## src/rtl/alu_seq.sv

```systemverilog
// Sequential ALU stage feeding the accumulator (result -> ACin, wr_AC strobe).
// Optional build macro ALU_MUL_EN: op 111 is a multi-cycle shift-add multiply; otherwise SHR1.
module alu_seq #(
    parameter int unsigned WIDTH = 18
) (
    input  logic             clk,
    input  logic             rst,
    input  logic             start,
    input  logic [2:0]       op,
    input  logic [WIDTH-1:0] opa,
    input  logic [WIDTH-1:0] opb,
    output logic             busy,
    output logic             done,
    output logic             wr_AC,
    output logic [WIDTH-1:0] result,
    output logic             zero,
    output logic             neg,
    output logic             carry,
    output logic             ovf
);

    localparam logic [2:0] OP_ADD = 3'b000;
    localparam logic [2:0] OP_SUB = 3'b001;
    localparam logic [2:0] OP_AND = 3'b010;
    localparam logic [2:0] OP_OR  = 3'b011;
    localparam logic [2:0] OP_XOR = 3'b100;
    localparam logic [2:0] OP_NOT = 3'b101;
    localparam logic [2:0] OP_SHL = 3'b110;

`ifdef ALU_MUL_EN
    localparam logic [2:0]  OP_MUL = 3'b111;
    localparam int unsigned CW     = (WIDTH > 1) ? $clog2(WIDTH) : 1;

    typedef enum logic [1:0] {
        S_IDLE,
        S_EXEC,
        S_MUL,
        S_DONE
    } state_t;
`else
    localparam logic [2:0] OP_SHR = 3'b111;

    typedef enum logic [1:0] {
        S_IDLE,
        S_EXEC,
        S_DONE
    } state_t;
`endif

    state_t           state;
    state_t           state_nxt;

    logic [2:0]       op_q;
    logic [WIDTH-1:0] a_q;
    logic [WIDTH-1:0] b_q;

    logic [WIDTH-1:0] alu_res;
    logic             alu_c;

`ifdef ALU_MUL_EN
    logic [2*WIDTH-1:0] prod;
    logic [2*WIDTH-1:0] prod_nxt;
    logic [WIDTH:0]     psum;
    logic [CW-1:0]      cnt;
    logic               mul_last;
    logic               ovf_q;
`endif

    // ------------------------------------------------------------------
    // State register
    // ------------------------------------------------------------------
    always_ff @(posedge clk or posedge rst) begin
        if (rst) begin
            state <= S_IDLE;
        end else begin
            state <= state_nxt;
        end
    end

`ifdef ALU_MUL_EN
    assign mul_last = (cnt == CW'(WIDTH - 1));
`endif

    // ------------------------------------------------------------------
    // Next-state logic
    // ------------------------------------------------------------------
    always_comb begin
        state_nxt = state;
        case (state)
            S_IDLE: begin
                if (start) begin
`ifdef ALU_MUL_EN
                    state_nxt = (op == OP_MUL) ? S_MUL : S_EXEC;
`else
                    state_nxt = S_EXEC;
`endif
                end
            end
            S_EXEC: state_nxt = S_DONE;
`ifdef ALU_MUL_EN
            S_MUL: begin
                if (mul_last) begin
                    state_nxt = S_DONE;
                end
            end
`endif
            S_DONE: state_nxt = S_IDLE;
            default: state_nxt = S_IDLE;
        endcase
    end

    assign busy  = (state != S_IDLE);
    assign done  = (state == S_DONE);
    assign wr_AC = (state == S_DONE);

    // ------------------------------------------------------------------
    // Single-cycle operations on the latched operands
    // ------------------------------------------------------------------
    always_comb begin
        alu_res = '0;
        alu_c   = 1'b0;
        case (op_q)
            OP_ADD: {alu_c, alu_res} = {1'b0, a_q} + {1'b0, b_q};
            // Extending to WIDTH+1 bits makes the top bit the unsigned borrow.
            OP_SUB: {alu_c, alu_res} = {1'b0, a_q} - {1'b0, b_q};
            OP_AND: alu_res = a_q & b_q;
            OP_OR:  alu_res = a_q | b_q;
            OP_XOR: alu_res = a_q ^ b_q;
            OP_NOT: alu_res = ~a_q;
            OP_SHL: begin
                alu_res = {a_q[WIDTH-2:0], 1'b0};
                alu_c   = a_q[WIDTH-1];
            end
`ifndef ALU_MUL_EN
            OP_SHR: begin
                alu_res = {1'b0, a_q[WIDTH-1:1]};
                alu_c   = a_q[0];
            end
`endif
            default: begin
                alu_res = '0;
                alu_c   = 1'b0;
            end
        endcase
    end

`ifdef ALU_MUL_EN
    // Multiplier sits in the low half of prod and shifts out as the product fills the top.
    always_comb begin
        psum     = {1'b0, prod[2*WIDTH-1:WIDTH]} + (prod[0] ? {1'b0, b_q} : '0);
        prod_nxt = {psum, prod[WIDTH-1:1]};
    end
`endif

    // ------------------------------------------------------------------
    // Operand latches, multiply datapath and registered result/flags
    // ------------------------------------------------------------------
    always_ff @(posedge clk or posedge rst) begin
        if (rst) begin
            op_q   <= '0;
            a_q    <= '0;
            b_q    <= '0;
            result <= '0;
            zero   <= 1'b0;
            neg    <= 1'b0;
            carry  <= 1'b0;
`ifdef ALU_MUL_EN
            prod   <= '0;
            cnt    <= '0;
            ovf_q  <= 1'b0;
`endif
        end else begin
            case (state)
                S_IDLE: begin
                    if (start) begin
                        op_q <= op;
                        a_q  <= opa;
                        b_q  <= opb;
`ifdef ALU_MUL_EN
                        prod <= {{WIDTH{1'b0}}, opa};
                        cnt  <= '0;
`endif
                    end
                end
                S_EXEC: begin
                    result <= alu_res;
                    zero   <= (alu_res == '0);
                    neg    <= alu_res[WIDTH-1];
                    carry  <= alu_c;
`ifdef ALU_MUL_EN
                    ovf_q  <= 1'b0;
`endif
                end
`ifdef ALU_MUL_EN
                S_MUL: begin
                    prod <= prod_nxt;
                    cnt  <= cnt + CW'(1);
                    if (mul_last) begin
                        result <= prod_nxt[WIDTH-1:0];
                        zero   <= (prod_nxt[WIDTH-1:0] == '0);
                        neg    <= prod_nxt[WIDTH-1];
                        carry  <= 1'b0;
                        ovf_q  <= |prod_nxt[2*WIDTH-1:WIDTH];
                    end
                end
`endif
                default: begin
                end
            endcase
        end
    end

`ifdef ALU_MUL_EN
    assign ovf = ovf_q;
`else
    assign ovf = 1'b0;
`endif

endmodule

```

## config.mk

```make
export PLATFORM = ihp-sg13g2
export DESIGN_NAME = alu_seq
export DESIGN_NICKNAME = d
export VERILOG_FILES = /design/src/rtl/alu_seq.sv
export SDC_FILE = /design/constraint.sdc
export NUM_CORES = 1
export LEC_CHECK = 0
export ABC_AREA = 1
export BUFFER_PORTS_ARGS = -buffer_cell sg13g2_buf_2
export CORE_MARGIN = 25
export CORE_UTILIZATION = 25
export CTS_CLUSTER_DIAMETER = 40
export DETAILED_ROUTE_END_ITERATION = 7
export SLEW_MARGIN = 40
export SYNTH_ARGS = -nofsm -noshare
export SYNTH_HDL_FRONTEND = slang
export SYNTH_SLANG_ARGS = --single-unit
```

## constraint.sdc

```tcl
create_clock -name clk -period 2.4 [get_ports clk]
set_input_delay 0.48 -clock clk [delete_from_list [all_inputs] [get_ports clk]]
set_output_delay 0.48 -clock clk [all_outputs]
set_load 0.02 [all_outputs]
```

==> impl_metrics.yaml, run 1 <==
status:
  status: "finished, violations left"
  violations: "max-fanout violations"
clock_network:
  clock_path_buffers: 2
  cts.sinks: 61
  ctsHoldBuffers: 0
  cts_max_level: 4
  cts_root_buf: "buf_8"
  clk_pin_slew_ns: 0.03
  cts_buffers: 17
  insertion_delay_ns: 0.30
  tritoncts: "done"
grt:
  grt_overflow_total: 0
  antenna_found_initial: 0
  first_global_vias: 4835
  grt_pass1_wl_microns: 31200
  grt_max_degree: 17
  grt.total_usage: 0.0496
setup_path:
  worstSetupStartpoint: "op_q[0]"
  path_class: "flop to flop"
  crit_path_start_kind: "flop"
  cp.required_ns: 2.58
  cp_max_fo: 5
  critPathArrivalTime_ns: 2.33
  reg2reg_from: "op_q[0]"
  cp-end-kind: "flop"
place:
  dp_hpwl_microns: 17100
  io_buffers: 65
  dp_slack_ns: 0.108
  globalplace.congestion: 0.486
power:
  powerDensity_mw_per_mm2: 525
  vdd_drop_max_mv: 13.4
  swShare: 0.338
  combPwrFrac: 0.368
  p_sw_mw: 1.79
  seqPwrFrac: 0.370
  p_int_mw: 3.49
  clkPwrFrac: 0.262
  leakage_nw: 1570
floorplanning:
  die_w_microns: 237
  coreArea_sq_mm: 0.0345
  initial_core_util: 0.253
  num_io_pins: 67
  die_area_sq_mm: 0.0560
  nWellTaps: 0
  num_rows: 49
  fp.dieH_microns: 237
finish:
  antenna_cells: 0
  seqCellArea_sq_mm: 0.00299
  postLayoutCoreUtil: 0.291
  multi_input_area_sq_mm: 0.00482
  area_growth_pct: 15.4
  fill_cells: 2411
  layout-drive-gt1-share: 0.171
  final_nets: 861
min_path:
  holdCritPathClass: "flop to flop"
  hold_start: "carry"
logic_synthesis:
  netlist_area_sq_mm: 0.00871
  postSynthAreaPerCell_sq_um: 12.2
  synth_cell_types: 33
  synthCells: 717
  syn_nets: 759
  yosysSeqAreaShare: 0.343
  synth-main-ff-cell: "dfrbpq_1"
  synth_seq_cells: 61
  yosysWarnings: 1
sta:
  min_period_ns: 2.14
  final.setup_skew_ns: 0.0168
  whs_ns: 0.300
  min_period_over_period: 0.894
  timing.max_slew.rel_slack: 0.792
  slew_viol_final: 0
  fanout_violations: 1
  setup_ws_ns: 0.256
  hold_violations: 0
  setup_viol: 0
  max_freq_mhz: 466
  tightest_slew_ns: 0.520
drt:
  ant_nets: 0
  via_per_inst: 5.87
  vias: 4816
  drc: 0
  drtIter0Drc: 228
  routedWlPerCell_microns: 25.2
  first_pass_iters: 4
  routed_wl_microns: 20700
run:
  maxCapViolCount: 0
[path summary, 6_finish.rpt]
path | to | slack, ns | cells past startpoint
worst max register to register | zero | 0.26 | 22
worst min register to register | carry | 0.30 | 2
worst min-delay path | carry | 0.30 | 2
min in group asynchronous | b_q[3] | 0.49 | 2
worst max-delay path | zero | 0.26 | 22
max in group asynchronous | result[12] | 1.38 | 4
[final cells by class]
class / instances / area share
Multi-Input combinational cell: 532 / 0.480
Clock inverter: 3 / 0.00162
Timing Repair Buffer: 115 / 0.0949
Sequential cell: 61 / 0.297
Clock buffer: 17 / 0.0745
Tie cell: 1 / 0.000722
Inverter: 91 / 0.0507
[layout by cell type, fill, tap and decap left out, types with 26 or more instances in the layout]
master,netlist,final
nand2_1,126,126
nor2_1,110,110
buf_2,4,66
o21ai_1,26,26
buf_1,19,49
inv_1,83,86
a22oi_1,31,31
dfrbpq_1,61,60
nand2_2,34,34
nand3_1,46,46
a21oi_1,72,72
[metrics by stage]
step / std cells / setup TNS, ns / area, sq um / power, mW
floorplan: 717 / 0 / 8710 / 3.39
global placement: 798 / 0 / 9260 / 3.89
detailed placement: 798 / 0 / 9260 / 3.90
CTS: 818 / 0 / 10000 / 5.31
global route: 820 / -0.00514 / 10100 / 5.63
finish: 820 / 0 / 10100 / 5.28
[layer usage]
metal	GRT usage	wire, microns	vias to the layer above
Metal1	-	-	2567
Metal2	0.117	9790	2128
Metal3	0.0849	9850	121
Metal4	0	1030	0
Metal5	0	0	-
[repair_timing]
item,4_1_cts,5_1_grt
setup buffers,0,2
endpoints found under the setup margin,0,1
gates resized for setup,0,3
endpoints found under the hold margin,0,0
[flip-flops by register name, summed over array words and instances, names as in the netlist]
register / flops
zero: 1
state: 2
a_q: 18
op_q: 3
b_q: 18
carry: 1
result: 18
[power groups by stage]
stage	combinational, mW	sequential, mW	clock (mW)
2_1_floorplan	1.41	1.98	0
3_3_place_gp	1.93	1.96	0
3_5_place_dp	1.94	1.96	0
4_1_cts	1.95	1.95	1.40
5_1_grt	2.18	1.99	1.46
6_report	1.94	1.95	1.38
[synth_stat cells (2+ instances only)]
master / n / area [sq um]
nand3b_1: 3 / 38.1
a22oi_1: 31 / 336
buf_2: 4 / 36.3
nand3_1: 46 / 417
nor2_2: 7 / 76.2
inv_2: 8 / 58.1
mux2_1: 11 / 200
nand2_2: 34 / 370
nand2b_1: 10 / 90.7
nor3_1: 7 / 63.5
buf_4: 2 / 29.0
and2_1: 2 / 18.1
a21oi_1: 72 / 653
nor4_1: 4 / 43.5
inv_1: 83 / 452
buf_8: 6 / 142
mux2_2: 3 / 59.9
nand4_1: 3 / 32.7
nand2_1: 126 / 914
nor2_1: 110 / 798
xnor2_1: 15 / 218
a221oi_1: 5 / 72.6
dfrbpq_1: 61 / 2990
buf_1: 19 / 138
o21ai_1: 26 / 236
nor2b_1: 12 / 109
[worst max-delay path, stage by stage, from the launching register on]
cell and delay [ns]:
dfrbpq_1 0.21, inv_1 0.10, nor3_2 0.10, buf_1 0.15
nand2_1 0.06, nand3_1 0.09, nor2_1 0.12, nand3_1 0.12
nor2_1 0.09, nand4_1 0.12, nor2_1 0.08, nand2_1 0.08
nor2_2 0.06, nand3b_1 0.09, nor2_1 0.07, nand2_1 0.06
nor3_2 0.09, nand2_1 0.08, nor2_2 0.06, nand2_1 0.05
nor2_1 0.08, nand2_2 0.06, nand2_2 0.03
[cell families after synthesis]
kind of cell	synth area share
simple gates	0.346
compound gates	0.152
buf+inv	0.103
flops	0.343
xor+xnor	0.0250
mux	0.0298
other cells	0.000833
No activity file was read; power rests on OpenSTA's default activity.
==> inputs of run 2 (changes only) <==
RECOVER_POWER = 50   (was not set)
==> run 2 against run 1 <==
Net effect:
- the flow still finishes with violations (max-fanout violations)
- non-clock buffer count unchanged
- global-route usage is the same
- clock-buffer cell count did not move
- hold slack about the same
- combinational power hardly changed
- routed wire length about the same
- first-iteration DRC count unchanged
- clock skew is essentially flat
- flip-flop and latch count unchanged
- register-to-register slack about the same
- critical path type unchanged
- highest routed layer unchanged
==> impl_metrics.yaml, run 2 (same netlist as run 1, synthesis figures left out) <==
sta:
  whs_ns: 0.300
  final.setup_skew_ns: 0.0168
  setup_viol: 0
  timing.max_slew.rel_slack: 0.792
  setup_tns_ns: 0
  slew_viol_final: 0
  min_period_ns: 2.14
  hold_violations: 0
  max_freq_mhz: 466
  tightest_slew_ns: 0.520
  fanout_violations: 1
  min_period_over_period: 0.894
setup_path:
  cp_num_buf_inv: 2
  reg2reg_from: "op_q[0]"
  r2r-end: "zero"
  cp_slowest_cell: "dfrbpq_1"
  cp-end-kind: "flop"
  reg2reg_depth: 22
  path_delay_family: "simple AND/OR/NAND/NOR gates"
  critPathArrivalTime_ns: 2.33
  crit_path_start_kind: "flop"
  worst-r2r-setup-slack_ns: 0.26
  max_stage_delay_ns: 0.21
  cp.required_ns: 2.58
  path_class: "flop to flop"
  cp_max_fo: 5
  crit_chain: "inv_1, nor3_2, buf_1, nand2_1, nand3_1, nor2_1, nand3_1, nor2_1, nand4_1, nor2_1, nand2_1, nor2_2, nand3b_1, nor2_1, nand2_1, nor3_2, nand2_1, nor2_2, nand2_1, nor2_1, nand2_2, nand2_2"
grt:
  first_global_vias: 4835
  grt.total_usage: 0.0496
  grt_overflow_total: 0
  grt_max_degree: 17
  grt_pass1_wl_microns: 31200
  antenna_found_initial: 0
drt:
  drtIter0Drc: 228
  routedWlPerCell_microns: 25.2
  first_pass_iters: 4
  via_per_inst: 5.88
  ant_nets: 0
  vias: 4823
  drc: 0
  routed_wl_microns: 20700
place:
  dp_hpwl_microns: 17100
  globalplace.congestion: 0.486
  place_inst: 798
  io_buffers: 65
  detailed_place.area_sq_mm: 0.00926
finish:
  reg_top3: "a_q x18, b_q x18, result x18"
  final_nets: 861
  antenna_cells: 0
  finalInstanceArea_sq_mm: 0.0100
  layout-drive-gt1-share: 0.166
  fin_cells: 820
  final_common_cell: "nand2_1"
  area_growth_pct: 15.3
  final_cell_mix: "126 x nand2_1, 110 x nor2_1, 86 x inv_1"
min_path:
  hold_start: "carry"
  holdCritPathClass: "flop to flop"
  min_to: "carry"
  hold_depth: 2
floorplanning:
  die_w_microns: 237
  initial_core_util: 0.253
  num_io_pins: 67
  die_area_sq_mm: 0.0560
  coreArea_sq_mm: 0.0345
  num_rows: 49
  fp.dieH_microns: 237
  nWellTaps: 0
power:
  leakage_nw: 1570
  vdd_drop_max_mv: 13.4
  powerDensity_mw_per_mm2: 525
  report.power.total_mw: 5.28
clock_network:
  tritoncts: "done"
  cts.sinks: 61
  clock_path_buffers: 2
  clk_pin_slew_ns: 0.03
  insertion_delay_ns: 0.30
  cts_max_level: 4
  cts_buffers: 17
  cts_root_buf: "buf_8"
status:
  status: "finished, violations left"
  violations: "max-fanout violations"
run:
  maxCapViolCount: 0
[run 2: changes by cell type in the layout (fill, tap and decap cells not counted)]
cell / change
buf_1: +4
buf_2: -4
[run 2: timing repair]
item / in CTS / in global routing
resized for setup: 0 / 3
setup endpoints to repair: 0 / 1
setup buffers: 0 / 2
hold buffers: 0 / 0
[run 2: report_power, final]
| group | internal [mW] | total [mW] | switching (mW) |
|---|---|---|---|
| Combinational | 0.723 | 1.94 | 1.22 |
| Clock | 1.00 | 1.38 | 0.384 |
| Sequential | 1.77 | 1.95 | 0.185 |
| Total | 3.49 | 5.28 | 1.78 |
[run 2: area by class of cell]
cell class / instances / area, sq um
timing repair buffer: 115 / 947
clock buffer: 17 / 749
sequential: 61 / 2990
fill: 2414 / 24500
multi-input combinational: 532 / 4820
clock inverter: 3 / 16.3
tie: 1 / 7.26
inverter: 91 / 510
[run 2: worst max path at each step]
stage                       start    to  slack, ns  cells past startpoint
final                     op_q[0]  zero       0.26                     22
after detailed placement   a_q[1]  zero       0.11                     21
after global routing      op_q[0]  zero     -0.005                     22
after floorplan            a_q[1]  zero       0.50                     25
after global placement     a_q[1]  zero       0.12                     21
after CTS                  a_q[1]  zero       0.09                     21
[run 2: through the flow]
| stage | setup WS [ns] | utilization |
|---|---|---|
| after global placement | 0.120 | 0.268 |
| after floorplan | 0.496 | - |
| after global routing | -0.00514 | 0.291 |
| after detailed placement | 0.108 | 0.268 |
| final | 0.256 | 0.291 |
| after CTS | 0.0907 | 0.291 |
[run 2: worst register-to-register path: cells and delay by family (launching register included)]
kind,cells,stage delay (ns)
AND/OR/NAND/NOR,20,1.59
flip-flops,1,0.21
buffers and inverters,2,0.25
[run 2: per-layer routing]
layer / wire (microns) / global-route usage / up-vias
Metal1: - / - / 2567
Metal5: 0 / 0 / -
Metal4: 1070 / 0 / 0
Metal2: 9750 / 0.117 / 2130
Metal3: 9840 / 0.0849 / 126
==> inputs of run 3 (changes only) <==
ABC_AREA = not set   (was 1)
==> run 3 against run 2 <==
Net effect:
- the run still ends with max-fanout violations unresolved
- critical endpoint is now result[17]
- flip-flop and latch count unchanged
- cell area up 17%
- critical path depth down 6
- clock power about the same
==> impl_metrics.yaml, run 3 <==
status:
  status: "finished, violations left"
  violations: "max-fanout violations"
drt:
  ant_nets: 0
  via_per_inst: 6.36
  drc: 0
  vias: 5683
  first_pass_iters: 5
  routedWlPerCell_microns: 28.0
  drtIter0Drc: 328
  routed_wl_microns: 25000
logic_synthesis:
  synth_comb_area_leader: "simple AND/OR/NAND/NOR gates"
  synth_cell_types: 39
  synth-main-ff-cell: "dfrbpq_1"
  synth_top_area_cell: "dfrbpq_1"
  synth.most_common_cell: "o21ai_1"
  synthMuxAreaShare: 0.101
  postSynthAreaPerCell_sq_um: 13.7
  synth_compound_area_frac: 0.212
  ys_top_cells_by_area: "dfrbpq_1 30%, mux2_1 9.9%, o21ai_1 8.3%"
  yosysWarnings: 1
  synthCells: 733
  yosysSeqAreaShare: 0.298
  synth_seq_cells: 61
  ys_top_cells_by_count: "92 x o21ai_1, 61 x dfrbpq_1, 61 x nor2_1"
  syn_nets: 775
  yosys.area_share.simple: 0.232
  synth_top_area_share: 0.298
  synth-xor-area-share: 0.0564
  netlist_area_sq_mm: 0.0100
sta:
  setup_viol: 0
  fanout_violations: 1
  hold_violations: 0
  rsz0062_at_grt: "true"
  tightest_slew_ns: 0.355
  timing.max_slew.rel_slack: 0.858
  slew_viol_final: 0
  min_period_over_period: 0.980
  min_period_ns: 2.35
  max_freq_mhz: 425
  whs_ns: 0.282
  final.setup_skew_ns: 0.0132
setup_path:
  reg2reg_depth: 16
  cp_slowest_cell: "or4_2"
  cp-end-kind: "flop"
  path_depth: 16
  cp_num_buf_inv: 3
  path_class: "flop to flop"
  crit_path_start_kind: "flop"
  crit_chain: "buf_8, nand2b_2, a221oi_1, buf_2, o21ai_1, a21o_1, a21o_1, o21ai_1, nand3_1, a221oi_1, a221oi_1, buf_1, nor2_1, nor4_1, or4_2, mux2_1"
  max_stage_delay_ns: 0.24
  crit_top_cell: "a221oi_1"
  cp.required_ns: 2.58
  critPathArrivalTime_ns: 2.54
  path_delay_family: "compound AO/OA/AOI/OAI gates"
  cp_max_fo: 4
min_path:
  holdCritPathClass: "flop to flop"
  hold_depth: 2
clock_network:
  clk_pin_slew_ns: 0.03
  cts_max_level: 4
  ctsHoldBuffers: 0
  cts_buffers: 17
  tritoncts: "done"
  cts_root_buf: "buf_8"
  cts.sinks: 61
  insertion_delay_ns: 0.30
  clock_path_buffers: 2
floorplanning:
  coreArea_sq_mm: 0.0392
  die_area_sq_mm: 0.0627
  nWellTaps: 0
  fp.dieH_microns: 250
  num_rows: 52
  initial_core_util: 0.256
  die_w_microns: 250
  num_io_pins: 67
grt:
  grt_pass1_wl_microns: 37900
  antenna_found_initial: 0
  grt_max_degree: 17
  first_global_vias: 5676
  grt_overflow_total: 0
  grt.total_usage: 0.0529
place:
  dp_hpwl_microns: 20400
  detailed_place.area_sq_mm: 0.0108
  globalplace.congestion: 0.508
  place_inst: 857
  io_buffers: 65
finish:
  reg_top3: "a_q x18, b_q x18, result x18"
  antenna_cells: 0
  postLayoutCoreUtil: 0.300
  fill_cells: 2686
  final_cell_mix: "150 x buf_1, 92 x o21ai_1, 62 x buf_2"
  finalInstanceArea_sq_mm: 0.0118
  layout-drive-gt1-share: 0.123
  fin_cells: 893
  final_common_cell: "buf_1"
  final_nets: 934
  area_growth_pct: 17.3
power:
  vdd_drop_max_mv: 6.98
  report.power.total_mw: 6.33
  powerDensity_mw_per_mm2: 538
  leakage_nw: 1770
run:
  maxCapViolCount: 0
-- run 3: metal layers --
layer / track usage / wire [microns] / vias to the layer above
Metal4: 0.00118 / 931 / 2
Metal2: 0.117 / 11500 / 2585
Metal5: 0 / 4 / -
Metal3: 0.0950 / 12500 / 162
Metal1: - / - / 2934
-- run 3: area by class of cell --
cell class	count	area (sq um)	share of cell area
sequential	61	2990	0.254
clock buffer	17	749	0.0637
inverter	32	176	0.0150
tie	1	7.26	0.000617
multi-input combinational	563	6090	0.518
timing repair buffer	216	1740	0.148
clock inverter	3	16.3	0.00139
-- run 3: report_power, final --
group,internal [mW],switching (mW)
clock,1.00,0.390
sequential,1.80,0.211
combinational,1.26,1.67
total,4.06,2.27
-- run 3: cell families after synthesis --
group	Yosys count
compound gates	205
flops	61
mux	56
xor+xnor	39
buf+inv	108
simple gates	263
other cells	1
-- run 3: worst paths after layout --
kind | endpoint | slack (ns) | start
max reg2reg | result[17] | 0.05 | b_q[1]
min reg2reg | result[11] | 0.28 | result[11]
max | result[17] | 0.05 | b_q[1]
min | result[11] | 0.28 | result[11]
min in group asynchronous | a_q[14] | 0.49 | rst
max in group asynchronous | state[0] | 1.19 | rst
-- run 3: tightest hold or removal path: stages, from the launching register on --
cell      delay, ns
dfrbpq_1       0.17
nand2_1        0.04
o21ai_1        0.04
-- run 3: metrics by stage --
step	setup slack, ns	TNS (ns)
after floorplan	0.198	0
after global placement	0.0493	0
after detailed placement	0.0419	0
after CTS	0.0337	0
after global routing	-0.102	-0.155
final	0.0485	0
-- run 3: repair_timing --
item,4_1_cts,5_1_grt
setup buffers,0,16
setup endpoints to repair,0,3
resized for setup,0,18
